## config.mk

```make
export PLATFORM = asap7
export DESIGN_NAME = alu_arbiter_flat
export DESIGN_NICKNAME = d
export VERILOG_FILES = /design/src/rtl/alu_arbiter_if.sv /design/src/rtl/alu_arbiter.sv /design/src/flat_wrapper.sv
export SDC_FILE = /design/constraint.sdc
export NUM_CORES = 1
export LEC_CHECK = 0
export BUFFER_PORTS_ARGS = -buffer_cell BUFx2_ASAP7_75t_R
export CAP_MARGIN = 30
export CELL_PAD_IN_SITES_DETAIL_PLACEMENT = 1
export CELL_PAD_IN_SITES_GLOBAL_PLACEMENT = 1
export CORE_UTILIZATION = 30
export CORNER = BC
export DETAILED_ROUTE_END_ITERATION = 10
export HOLD_SLACK_MARGIN = 12.0
export MAX_ROUTING_LAYER = M5
export PLACE_DENSITY_LB_ADDON = 0.1
export SLEW_MARGIN = 25
export SYNTH_ARGS = -nofsm -noshare
export SYNTH_HDL_FRONTEND = slang
export SYNTH_SLANG_ARGS = --single-unit
export TNS_END_PERCENT = 10
```

## constraint.sdc

```tcl
# times in ps, capacitances in fF
create_clock -name clk -period 430 [get_ports clk]
set_input_delay 43 -clock clk [delete_from_list [all_inputs] [get_ports clk]]
set_output_delay 43 -clock clk [all_outputs]
set_load 2 [all_outputs]
```

## src/rtl/alu_arbiter_if.sv

```systemverilog
// Request/response bundle between the requesters and the shared ALU arbiter.
// Per-requester fields are packed side by side; requester i sits at [i*W +: W].
interface alu_arbiter_if #(
    parameter int NUM_REQ = 2,
    parameter int W       = 32
);
    logic [NUM_REQ-1:0]   req_valid;
    logic [NUM_REQ-1:0]   req_ready;
    logic [NUM_REQ*W-1:0] req_a;
    logic [NUM_REQ*W-1:0] req_b;
    logic [NUM_REQ*5-1:0] req_shamt;
    logic [NUM_REQ*4-1:0] req_ctrl;

    logic [NUM_REQ-1:0]   rsp_valid;
    logic [NUM_REQ-1:0]   rsp_ready;
    logic [W-1:0]         rsp_result;
    logic                 rsp_zero;

    // requester side
    modport master (
        output req_valid, req_a, req_b, req_shamt, req_ctrl, rsp_ready,
        input  req_ready, rsp_valid, rsp_result, rsp_zero
    );

    // arbiter side
    modport slave (
        input  req_valid, req_a, req_b, req_shamt, req_ctrl, rsp_ready,
        output req_ready, rsp_valid, rsp_result, rsp_zero
    );
endinterface

```

## src/rtl/alu_arbiter.sv

```systemverilog
// Round-robin arbiter sharing one combinational ALU between NUM_REQ requesters.
// One transaction in flight: IDLE (grant) -> EXEC (ALU settles) -> RESP (hold until owner accepts).
// A stalled owner blocks every other requester; that is intended behaviour.
module alu_arbiter #(
    parameter int NUM_REQ = 2,
    parameter int W       = 32
) (
    input  logic          clk,
    input  logic          rst,
    alu_arbiter_if.slave  bus,
    output logic [W-1:0]  alu_a,
    output logic [W-1:0]  alu_b,
    output logic [4:0]    alu_shamt,
    output logic [3:0]    alu_ctrl,
    input  logic [W-1:0]  alu_result,
    input  logic          alu_zero,
    output logic          busy
);

    localparam int IW = (NUM_REQ > 1) ? $clog2(NUM_REQ) : 1;

    typedef enum logic [1:0] {
        IDLE = 2'd0,
        EXEC = 2'd1,
        RESP = 2'd2
    } state_t;

    state_t          state;
    state_t          state_next;
    logic [IW-1:0]   rr_ptr;
    logic [IW-1:0]   owner;
    logic [IW-1:0]   grant;
    logic [IW-1:0]   rr_ptr_next;
    logic            any_valid;
    logic            handshake;

    logic [W-1:0]    req_a_arr     [NUM_REQ];
    logic [W-1:0]    req_b_arr     [NUM_REQ];
    logic [4:0]      req_shamt_arr [NUM_REQ];
    logic [3:0]      req_ctrl_arr  [NUM_REQ];

    // Unpack the flat request buses into per-requester arrays so the grant can index them directly.
    for (genvar i = 0; i < NUM_REQ; i++) begin : g_unpack
        assign req_a_arr[i]     = bus.req_a[i*W +: W];
        assign req_b_arr[i]     = bus.req_b[i*W +: W];
        assign req_shamt_arr[i] = bus.req_shamt[i*5 +: 5];
        assign req_ctrl_arr[i]  = bus.req_ctrl[i*4 +: 4];
    end

    // Round-robin search: first valid requester starting at rr_ptr, wrapping explicitly at NUM_REQ.
    always_comb begin
        int            idx;
        logic [IW-1:0] idx_n;
        any_valid = 1'b0;
        grant     = '0;
        idx       = 0;
        idx_n     = '0;
        for (int k = 0; k < NUM_REQ; k++) begin
            idx = int'(rr_ptr) + k;
            if (idx >= NUM_REQ) begin
                idx = idx - NUM_REQ;
            end
            idx_n = IW'(idx);
            if (!any_valid && bus.req_valid[idx_n]) begin
                any_valid = 1'b1;
                grant     = idx_n;
            end
        end
    end

    // Pointer moves to the requester after the winner; non-power-of-two counts wrap to 0 by hand.
    always_comb begin
        if (grant == IW'(NUM_REQ - 1)) begin
            rr_ptr_next = '0;
        end else begin
            rr_ptr_next = grant + 1'b1;
        end
    end

    assign handshake = (state == IDLE) && any_valid;

    // State register; reset abandons any transaction in flight.
    always_ff @(posedge clk or posedge rst) begin
        if (rst) begin
            state <= IDLE;
        end else begin
            state <= state_next;
        end
    end

    // Next-state logic: a single EXEC cycle, RESP waits only on the owner's ready.
    always_comb begin
        state_next = state;
        case (state)
            IDLE: begin
                if (any_valid) begin
                    state_next = EXEC;
                end
            end
            EXEC: begin
                state_next = RESP;
            end
            RESP: begin
                if (bus.rsp_ready[owner]) begin
                    state_next = IDLE;
                end
            end
            default: begin
                state_next = IDLE;
            end
        endcase
    end

    // Handshake outputs: ready only to the winner in IDLE, response valid only to the owner in RESP.
    always_comb begin
        bus.req_ready = '0;
        bus.rsp_valid = '0;
        busy          = 1'b0;
        case (state)
            IDLE: begin
                if (any_valid && !rst) begin
                    bus.req_ready[grant] = 1'b1;
                end
            end
            EXEC: begin
                busy = 1'b1;
            end
            RESP: begin
                busy                 = 1'b1;
                bus.rsp_valid[owner] = 1'b1;
            end
            default: begin
                busy = 1'b0;
            end
        endcase
    end

    // Capture the granted operands and owner on handshake; ALU inputs stay frozen otherwise.
    always_ff @(posedge clk or posedge rst) begin
        if (rst) begin
            alu_a     <= '0;
            alu_b     <= '0;
            alu_shamt <= '0;
            alu_ctrl  <= 4'b0000;
            owner     <= '0;
            rr_ptr    <= '0;
        end else if (handshake) begin
            alu_a     <= req_a_arr[grant];
            alu_b     <= req_b_arr[grant];
            alu_shamt <= req_shamt_arr[grant];
            alu_ctrl  <= req_ctrl_arr[grant];
            owner     <= grant;
            rr_ptr    <= rr_ptr_next;
        end
    end

    // Register the ALU outputs at the end of EXEC so the response bus is stable through RESP.
    always_ff @(posedge clk or posedge rst) begin
        if (rst) begin
            bus.rsp_result <= '0;
            bus.rsp_zero   <= 1'b0;
        end else if (state == EXEC) begin
            bus.rsp_result <= alu_result;
            bus.rsp_zero   <= alu_zero;
        end
    end

endmodule
```

## src/flat_wrapper.sv

```systemverilog
// flat-port wrapper written by rule: the top's interface ports become plain ports
module alu_arbiter_flat 
#(
    parameter int NUM_REQ = 2,
    parameter int W       = 32
)
  (clk, rst, alu_a, alu_b, alu_shamt, alu_ctrl, alu_result, alu_zero, busy, bus_req_valid, bus_req_a, bus_req_b, bus_req_shamt, bus_req_ctrl, bus_rsp_ready, bus_req_ready, bus_rsp_valid, bus_rsp_result, bus_rsp_zero);
  alu_arbiter_if #(.NUM_REQ(NUM_REQ), .W(W)) bus_i ();
  input  logic clk;
  input  logic rst;
  output logic [W-1:0] alu_a;
  output logic [W-1:0] alu_b;
  output logic [4:0] alu_shamt;
  output logic [3:0] alu_ctrl;
  input  logic [W-1:0] alu_result;
  input  logic alu_zero;
  output logic busy;
  input wire logic [$bits(bus_i.req_valid)-1:0] bus_req_valid;
  input wire logic [$bits(bus_i.req_a)-1:0] bus_req_a;
  input wire logic [$bits(bus_i.req_b)-1:0] bus_req_b;
  input wire logic [$bits(bus_i.req_shamt)-1:0] bus_req_shamt;
  input wire logic [$bits(bus_i.req_ctrl)-1:0] bus_req_ctrl;
  input wire logic [$bits(bus_i.rsp_ready)-1:0] bus_rsp_ready;
  output wire logic [$bits(bus_i.req_ready)-1:0] bus_req_ready;
  output wire logic [$bits(bus_i.rsp_valid)-1:0] bus_rsp_valid;
  output wire logic [$bits(bus_i.rsp_result)-1:0] bus_rsp_result;
  output wire logic [$bits(bus_i.rsp_zero)-1:0] bus_rsp_zero;
  assign bus_i.req_valid = bus_req_valid;
  assign bus_i.req_a = bus_req_a;
  assign bus_i.req_b = bus_req_b;
  assign bus_i.req_shamt = bus_req_shamt;
  assign bus_i.req_ctrl = bus_req_ctrl;
  assign bus_i.rsp_ready = bus_rsp_ready;
  assign bus_req_ready = bus_i.req_ready;
  assign bus_rsp_valid = bus_i.rsp_valid;
  assign bus_rsp_result = bus_i.rsp_result;
  assign bus_rsp_zero = bus_i.rsp_zero;
  alu_arbiter #(.NUM_REQ(NUM_REQ), .W(W)) u_core (.clk(clk), .rst(rst), .bus(bus_i), .alu_a(alu_a), .alu_b(alu_b), .alu_shamt(alu_shamt), .alu_ctrl(alu_ctrl), .alu_result(alu_result), .alu_zero(alu_zero), .busy(busy));
endmodule
```

==> flow_summary.ini, run 1 <==
[route]
dr.pass1.iters = 4
wl_mm = 2.353
routed_via_density = 6.204
first_iter_violations = 172
drtAntennaViolNets = 0
wl_m2_um = 876
drc = 0
via_count = 6607
dr_wl_m3_mm = 1.050
dr_wl_m4_um = 254
top_layer = M5
wl_per_cell_um = 2.209

[clock_tree]
post-cts-setup-buffers = 0
cts_tree = done
cts_root_buffer = BUFx4
clock_latency_ps = 50
cts_max_path_buffers = 2
clock_sinks = 110
htree_levels = 3
post_cts_resized = 0
cts_buffers = 9
clk_pin_slew_ps = 26

[floorplan]
rows = 56
die_h_um = 17.33
coreArea_um2 = 231.1
start_util = 0.3051
die-area_um2 = 300.3
fp.dieW_um = 17.33
ios = 296

[yosys]
syn-cell-area_um2 = 70.49
yosysWarnings = 1
synth-seq-area-share = 0.5915
synth_cells = 413
ys.flop_type = DFFASRHQNx1
yosys_register_bits = 110
synth_common_cells = 113 x INVx1, 110 x DFFASRHQNx1, 73 x AO222x2
synth_top_area_frac = 0.5915
synth_area_leaders = DFFASRHQNx1 59%, AO222x2 18%, INVx1 7.0%
syn_area_per_cell_um2 = 0.1707
synthArstFlopShare = 1.000
synth_cell_type_count = 17
synth.most_common_cell = INVx1
yosys.area.top_type = DFFASRHQNx1

[cells_and_area]
area_delta_synth_final_pct = 56.51
antenna_cells = 0
fill_cells = 1628
fin_area_um2 = 110.3
layout-drive-gt1-share = 0.6086
multi_input_area_um2 = 20.60
fin_nets = 1133
regArea_um2 = 41.70

[timing]
finalSetupViolations = 0
worst_slack_ps = 128.8
period_needed_ps = 301.2
tns_ps = 0
slew_viol_final = 0
hold_violations = 0
period_share = 0.7005
hold-worst-slack_ps = 18.12
fmax_ghz = 3.320
tightest_slew_ps = 190.3
slew-limit-headroom = 0.4054
rsz0062_at_grt = no
finClkSkew_ps = 3.720

[power]
leakagePower_nw = 48.01
power_density_nw_per_um2 = 20230
peakVddDrop_mv = 3.996

[global_routing]
overflow = 0
grt_usage = 0.1232
grt_first_pass_wirelength_mm = 3.597
grt_pass1_vias = 6785
grt_start_max_net_pins = 60

[worst_setup_path]
path_max_fanout = 48
critPathRequiredTime_ps = 479
rrSetupSlack_ps = 129
arrival_ps = 350
crit_path_end_kind = flop
crit_path_start_kind = flop
worst-setup-path-type = reg2reg

[worst_hold_path]
hold_path.class = in2reg

[run_status]
outcome = complete, no violations

[placement]
placed_area_um2 = 97.37
place_congestion = 0.5925
pre_cts_ws_ps = 157.1
dp_hpwl_mm = 1.694
portBuffers = 295

[run]
max_cap_viol_count = 0
placed cells by master, fill, tap and decap left out:
cell	n
DFFASRHQNx1	110
BUFx2	442
AND2x4	1
OAI21x1	2
CKINVDCx5p33	1
BUFx4	9
INVx5	1
BUFx12	2
NOR2x1	1
BUFx3	6
TIEHIx1	110
AO222x2	73
OR3x1	33
INVx1	112
AND3x1	2
OR2x2	2
OA211x2	2
AND2x2	3
OA21x2	33
INVx3	2
INVx4	1
AO21x1	3
INVx2	1
BUFx10	1
cell type report:
type	instances	share of cell area
multi-input combinational	155	0.1867
clock buffer	11	0.01255
inverter	113	0.04493
sequential	110	0.3780
timing repair buffer	449	0.2987
clock inverter	5	0.005947
tap	112	0.02960
tie	110	0.04361
worst max-delay path, stage by stage, from the launching register on:
cell,delay [ps]
DFFASRHQNx1,43
BUFx3,29
AND2x4,27
OA211x2,52
BUFx3,40
AO222x2,55
BUFx2,15
stage by stage:
| stage | total power [mW] | cells | utilization |
|---|---|---|---|
| final | 2.232 | 1065 | 0.4775 |
| after global routing | 2.315 | 1065 | 0.4775 |
| after CTS | 2.234 | 1064 | 0.4766 |
| after detailed placement | 1.826 | 901 | 0.4214 |
| after global placement | 1.815 | 901 | 0.4214 |
| after floorplan | 1.530 | 522 | - |
path summary, 6_finish.rpt:
kind | to | from | depth (start not counted)
worst max-delay path | u_core.alu_a[0]$_DFFE_PP0P_ | u_core.state[0]$_DFFE_PP0P_ | 6
worst min-delay path | u_core.alu_b[18]$_DFFE_PP0P_ | bus_req_b[18] | 3
worst max register to register | u_core.alu_a[0]$_DFFE_PP0P_ | u_core.state[0]$_DFFE_PP0P_ | 6
worst min register to register | u_core.bus.rsp_result[6]$_DFFE_PP0P_ | u_core.bus.rsp_result[6]$_DFFE_PP0P_ | 2
max in group asynchronous | u_core.bus.rsp_result[4]$_DFFE_PP0P_ | rst | 3
min in group asynchronous | u_core.alu_shamt[4]$_DFFE_PP0P_ | rst | 2
sequential cells by signal, summed over array words and instances, names as in the netlist:
| name | cells |
|---|---|
| u_core.bus.rsp_result | 32 |
| u_core.bus.rsp_zero | 1 |
| u_core.owner | 1 |
| u_core.state | 2 |
| u_core.alu_a | 32 |
| u_core.rr_ptr | 1 |
| u_core.alu_shamt | 5 |
| u_core.alu_b | 32 |
| u_core.alu_ctrl | 4 |
cell families (layout without fill, tap and decap cells):
logic type,count (synthesis),count (layout),synth area share
simple gates,42,42,0.05295
buf+inv,147,578,0.1156
flops,110,110,0.5915
compound gates,113,113,0.2393
other cells,1,110,0.0006205
metal layers:
layer	global-route usage	vias to the layer above
M4	0.04165	164
M7	-	-
M5	0.04268	0
M1	-	2423
M6	-	0
M2	0.2065	3515
M3	0.1777	505
power breakdown:
group | switching, mW | internal, mW
registers | 0.0583 | 0.670
clock network | 0.136 | 0.0903
logic | 0.584 | 0.694
total | 0.778 | 1.45
repair_timing:
item,4_1_cts,5_1_grt
hold buffers,147,0
endpoints found under the hold margin,74,0
endpoints found under the setup margin,0,0
Note: power is estimated with default switching activity, not from simulation.
==> run 2: changes to the inputs <==
--- a/config.mk
+++ b/config.mk
@@ -5,6 +5,7 @@
 export SDC_FILE = /design/constraint.sdc
 export NUM_CORES = 1
 export LEC_CHECK = 0
+export ABC_AREA = 1
 export BUFFER_PORTS_ARGS = -buffer_cell BUFx2_ASAP7_75t_R
 export CAP_MARGIN = 30
 export CELL_PAD_IN_SITES_DETAIL_PLACEMENT = 1
==> constraint.sdc (replaced) <==
# times in ps, capacitances in fF
create_clock -name clk -period 270 [get_ports clk]
set_input_delay 27 -clock clk [delete_from_list [all_inputs] [get_ports clk]]
set_output_delay 27 -clock clk [all_outputs]
set_load 2 [all_outputs]
==> flow_summary.ini, run 2 <==
[run_status]
outcome = complete, no violations

[timing]
hold_violations = 0
finClkSkew_ps = 2.673
period_needed_ps = 269.9
hold-worst-slack_ps = 16.22
fmax_ghz = 3.705
finalSetupViolations = 0
slew_viol_final = 0
slew-limit-headroom = 0.1484
tightest_slew_ps = 272.5
period_share = 0.9996
tns_ps = 0
rsz0062_at_grt = no

[route]
drc = 0
drtAntennaViolNets = 0
via_count = 10130
first_iter_violations = 108
wl_mm = 3.281
routed_via_density = 5.642
wl_per_cell_um = 1.828
dr.pass1.iters = 3

[yosys]
yosys.area.top_type = DFFASRHQNx1
yosys_register_bits = 110
synth_cells = 881
synth.most_common_cell = INVx1
synth_area_leaders = DFFASRHQNx1 38%, NAND2x1 15%, AOI211x1 12%
synthArstFlopShare = 1.000
syn-cell-area_um2 = 109.1
synth-seq-area-share = 0.3823
synth_top_area_frac = 0.3823
syn_area_per_cell_um2 = 0.1238
yosysWarnings = 1
synth_common_cells = 255 x INVx1, 185 x NAND2x1, 110 x DFFASRHQNx1
synth_cell_type_count = 19
ys.flop_type = DFFASRHQNx1

[cells_and_area]
layout-drive-gt1-share = 0.4659
final_cell_mix = 692 x BUFx2, 254 x INVx1, 183 x NAND2x1, 110 x DFFASRHQNx1, 110 x TIEHIx1
final_util = 0.4653
antenna_cells = 0
top_regs = u_core.alu_a (32), u_core.alu_b (32), u_core.bus.rsp_result (32)
instances_no_fill = 1795
final_common_cell = BUFx2
area_delta_synth_final_pct = 53.26
fin_nets = 1836

[clock_tree]
htree_levels = 3
cts_root_buffer = BUFx4
clock_latency_ps = 52
clock_sinks = 110
cts_max_path_buffers = 2
cts_buffers = 9
cts_tree = done
clk_pin_slew_ps = 23

[floorplan]
fp.dieW_um = 21.07
coreArea_um2 = 359.3
rows = 70
start_util = 0.3036
die-area_um2 = 443.8
ios = 296
die_h_um = 21.07

[power]
peakVddDrop_mv = 5.315
power_density_nw_per_um2 = 26020
leakagePower_nw = 78.93

[worst_hold_path]
hold_path.class = in2reg
hold_start = bus_req_valid[0]
worstHoldEndpoint = u_core.rr_ptr$_DFFE_PP0P_
holdPathStages = 5

[worst_setup_path]
r2r_start = u_core.state[0]$_DFFE_PP0P_
cpLargestDelayFamily = buffers and inverters
rrSetupSlack_ps = 0.1
timing.rr.end = u_core.alu_a[10]$_DFFE_PP0P_
cpPeakStageDelay_ps = 51
path_max_fanout = 50
crit_path_start_kind = flop
path_cells = NAND2x1 -> NOR2x2 -> BUFx8 -> OAI21x1 -> BUFx2 -> NAND2x1 -> BUFx2
worst-setup-path-type = reg2reg
path_buf_inv = 3
critPathRequiredTime_ps = 310
r2r_cells = 7
crit_path_end_kind = flop
arrival_ps = 310
critical_path.slowest_cell = DFFASRHQNx1

[placement]
dp_cells = 1383
dp_hpwl_mm = 2.228
place_congestion = 0.5745
portBuffers = 295

[global_routing]
grt_start_max_net_pins = 75
grt_first_pass_wirelength_mm = 5.063
grt_pass1_vias = 10210
grt_usage = 0.1178
overflow = 0

[run]
max_cap_viol_count = 0
run 2: changes by cell type after synthesis, sizes merged:
cell    delta
NAND2    +185
INV      +144
OAI21     +74
AO222     -73
AOI21     +73
AOI211    +73
OR3       -33
BUF       +29
NOR2       +5
AND2       -3
AND3       -2
AO21       -2
OA211      -2
run 2: through the flow:
step	instance area (µm²)	setup slack, ps	total power [mW]
after detailed placement	136.7	61.60	3.447
final	167.2	0.09870	4.350
after CTS	158.7	8.625	4.184
after floorplan	113.8	39.98	2.890
after global placement	136.7	60.85	3.437
after global routing	167.2	2.333	4.522
run 2: worst max path at each step:
stage,start,slack (ps),end,cells past startpoint
after CTS,u_core.state[0]$_DFFE_PP0P_,9,bus_req_ready[0],6
after detailed placement,u_core.state[0]$_DFFE_PP0P_,62,bus_req_ready[0],6
after global placement,u_core.state[0]$_DFFE_PP0P_,61,bus_req_ready[0],6
after global routing,u_core.state[0]$_DFFE_PP0P_,2,bus_req_ready[0],6
after floorplan,rst,40,u_core.alu_a[0]$_DFFE_PP0P_,1
final,u_core.state[0]$_DFFE_PP0P_,0.1,u_core.alu_a[10]$_DFFE_PP0P_,7
run 2: tightest hold or removal path: stages:
cell and delay, ps:
BUFx2 15, NAND2x2 11, NAND2x1 10, NAND2x2 12
OAI21x1 7
run 2: per-layer routing:
layer  up-vias  wire length [µm]  GRT usage
M4         184               239    0.02736
M5           0               199    0.03738
M7           -                 0          -
M6           0                 0          -
M3         458              1563     0.1852
M2        5403              1278     0.1921
M1        4083                 -          -
run 2: cell families after synthesis:
kind of cell / synth area share
AO/OA/AOI/OAI: 0.3081
buffers and inverters: 0.1525
flip-flops: 0.3823
other: 0.0004010
AND/OR/NAND/NOR: 0.1567
run 2: area by class of cell:
class                   count  area (µm²)
fillers                  2752       192.1
repair buffers            713       53.03
clock inverters             5      0.4374
multi-input cells         450       50.81
well taps                 140       4.082
tie cells                 110       4.811
clock buffers              10      0.9914
inverters                 257       11.30
flip-flops and latches    110       41.70
run 2: repair_timing:
item | in CTS | in global routing
resized for setup | 1 | 1
setup endpoints to repair | 1 | 1
hold buffers | 281 | 116
setup buffers | 0 | 0
hold endpoints to repair | 130 | 29
run 2: power by group:
| part | leakage, nW | internal [mW] | total [mW] | switching (mW) |
|---|---|---|---|---|
| sequential | 12.8 | 1.05 | 1.19 | 0.135 |
| clock | 1.05 | 0.0978 | 0.317 | 0.219 |
| combinational | 65.1 | 1.35 | 2.85 | 1.50 |
==> run 3: changes to the inputs <==
--- a/config.mk
+++ b/config.mk
@@ -10,7 +10,7 @@
 export CAP_MARGIN = 30
 export CELL_PAD_IN_SITES_DETAIL_PLACEMENT = 1
 export CELL_PAD_IN_SITES_GLOBAL_PLACEMENT = 1
-export CORE_UTILIZATION = 30
+export CORE_UTILIZATION = 36
 export CORNER = BC
 export DETAILED_ROUTE_END_ITERATION = 10
 export HOLD_SLACK_MARGIN = 12.0
==> flow_summary.ini, run 3 (synthesis results as in run 2) <==
[worst_setup_path]
critPathRequiredTime_ps = 243
critical_path.slowest_cell = DFFASRHQNx1
arrival_ps = 226
path_max_fanout = 33
path_cells = NAND2x1 -> NOR2x2 -> BUFx6f -> NAND2x1 -> NOR2x1 -> BUFx2
crit_path_end_kind = output port
cpPeakStageDelay_ps = 53
critPathMostFrequentCell = NAND2x1
crit_path_start_kind = flop
worst-setup-path-type = reg2out

[cells_and_area]
area_delta_synth_final_pct = 53.21
antenna_cells = 0
top_regs = u_core.alu_a (32), u_core.alu_b (32), u_core.bus.rsp_result (32)
final_util = 0.5579
fill_cells = 2508
fin_area_um2 = 167.1
final_common_cell = BUFx2
regArea_um2 = 41.70
layout-drive-gt1-share = 0.4620
final_cell_mix = 686 x BUFx2, 254 x INVx1, 184 x NAND2x1, 110 x DFFASRHQNx1, 110 x TIEHIx1
multi_input_area_um2 = 50.75
fin_nets = 1825

[timing]
worst_slack_ps = 17.32
fmax_ghz = 3.958
slew_viol_final = 0
period_needed_ps = 252.7
slew-limit-headroom = 0.3548
tightest_slew_ps = 206.5
rsz0062_at_grt = no
finalSetupViolations = 0
hold_violations = 0
period_share = 0.9359
finClkSkew_ps = 3.339
hold-worst-slack_ps = 11.93
tns_ps = 0

[clock_tree]
cts_buffers = 9
cts_tree = done
cts_root_buffer = BUFx4
clock_latency_ps = 51
post-cts-setup-buffers = 0
cts_max_path_buffers = 2
clock_sinks = 110
htree_levels = 3
clk_pin_slew_ps = 24

[floorplan]
start_util = 0.3641
rows = 64
die_h_um = 19.41
die-area_um2 = 376.6
ios = 296
fp.dieW_um = 19.41
coreArea_um2 = 299.5

[power]
leakagePower_nw = 79.08
power_density_nw_per_um2 = 26120
peakVddDrop_mv = 6.780

[global_routing]
grt_start_max_net_pins = 89
overflow = 0
grt_first_pass_wirelength_mm = 5.001
grt_usage = 0.1332
grt_pass1_vias = 10050

[placement]
pre_cts_ws_ps = 45.74
placed_area_um2 = 136.3
place_congestion = 0.5791
portBuffers = 295
dp_hpwl_mm = 2.084

[run_status]
outcome = complete, no violations

[worst_hold_path]
hold_path.class = in2reg

[route]
dr.pass1.iters = 4
drtAntennaViolNets = 0
routed_via_density = 5.789
wl_mm = 3.314
first_iter_violations = 61
drc = 0
via_count = 10260
wl_per_cell_um = 1.869

[run]
max_cap_viol_count = 0
[run 3: final cells by class]
| cell class | instances | share of cell area |
|---|---|---|
| timing repair buffer | 702 | 0.3143 |
| clock buffer | 12 | 0.008724 |
| clock inverter | 4 | 0.004973 |
| tie | 110 | 0.02879 |
| multi-input combinational | 450 | 0.3037 |
| sequential | 110 | 0.2495 |
| inverter | 257 | 0.06761 |
| tap | 128 | 0.02233 |
[run 3: worst max-delay path, delay by kind of cell, from the launching register on]
kind	cells	cell delay, ps
simple gates	4	72
flops	1	53
buf+inv	2	44
[run 3: per-stage QoR]
stage | cells | power, mW
after floorplan | 990 | 2.890
after global placement | 1365 | 3.413
after detailed placement | 1366 | 3.422
after CTS | 1659 | 4.202
after global routing | 1773 | 4.539
final | 1773 | 4.364
[run 3: final timing paths]
kind | from | endpoint | slack (ps) | cells after the start
setup / recovery | u_core.state[0]$_DFFE_PP0P_ | bus_req_ready[0] | 17 | 6
hold / removal | bus_req_b[63] | u_core.alu_b[31]$_DFFE_PP0P_ | 12 | 6
setup reg to reg | u_core.rr_ptr$_DFFE_PP0P_ | u_core.alu_a[12]$_DFFE_PP0P_ | 32 | 7
hold reg to reg | u_core.owner$_DFFE_PP0P_ | u_core.owner$_DFFE_PP0P_ | 48 | 1
max in group asynchronous | rst | u_core.alu_a[24]$_DFFE_PP0P_ | 166 | 5
min in group asynchronous | rst | u_core.rr_ptr$_DFFE_PP0P_ | 18 | 4
[run 3: where the power goes]
| group | total (mW) | internal, mW | switching (mW) |
|---|---|---|---|
| Clock | 0.375 | 0.148 | 0.227 |
| Combinational | 2.80 | 1.30 | 1.50 |
| Sequential | 1.19 | 1.05 | 0.141 |
[run 3: per-layer routing]
layer,GRT usage,vias up,wire length (µm)
M7,-,-,0
M6,-,0,0
M5,0.04399,0,206
M4,0.03064,173,242
M3,0.2001,494,1594
M2,0.2273,5535,1270
M1,-,4062,-
[run 3: timing repair]
action	4_1_cts	5_1_grt
hold endpoints to repair	129	30
resized for setup	3	1
hold buffers	277	114
endpoints found under the setup margin	1	1
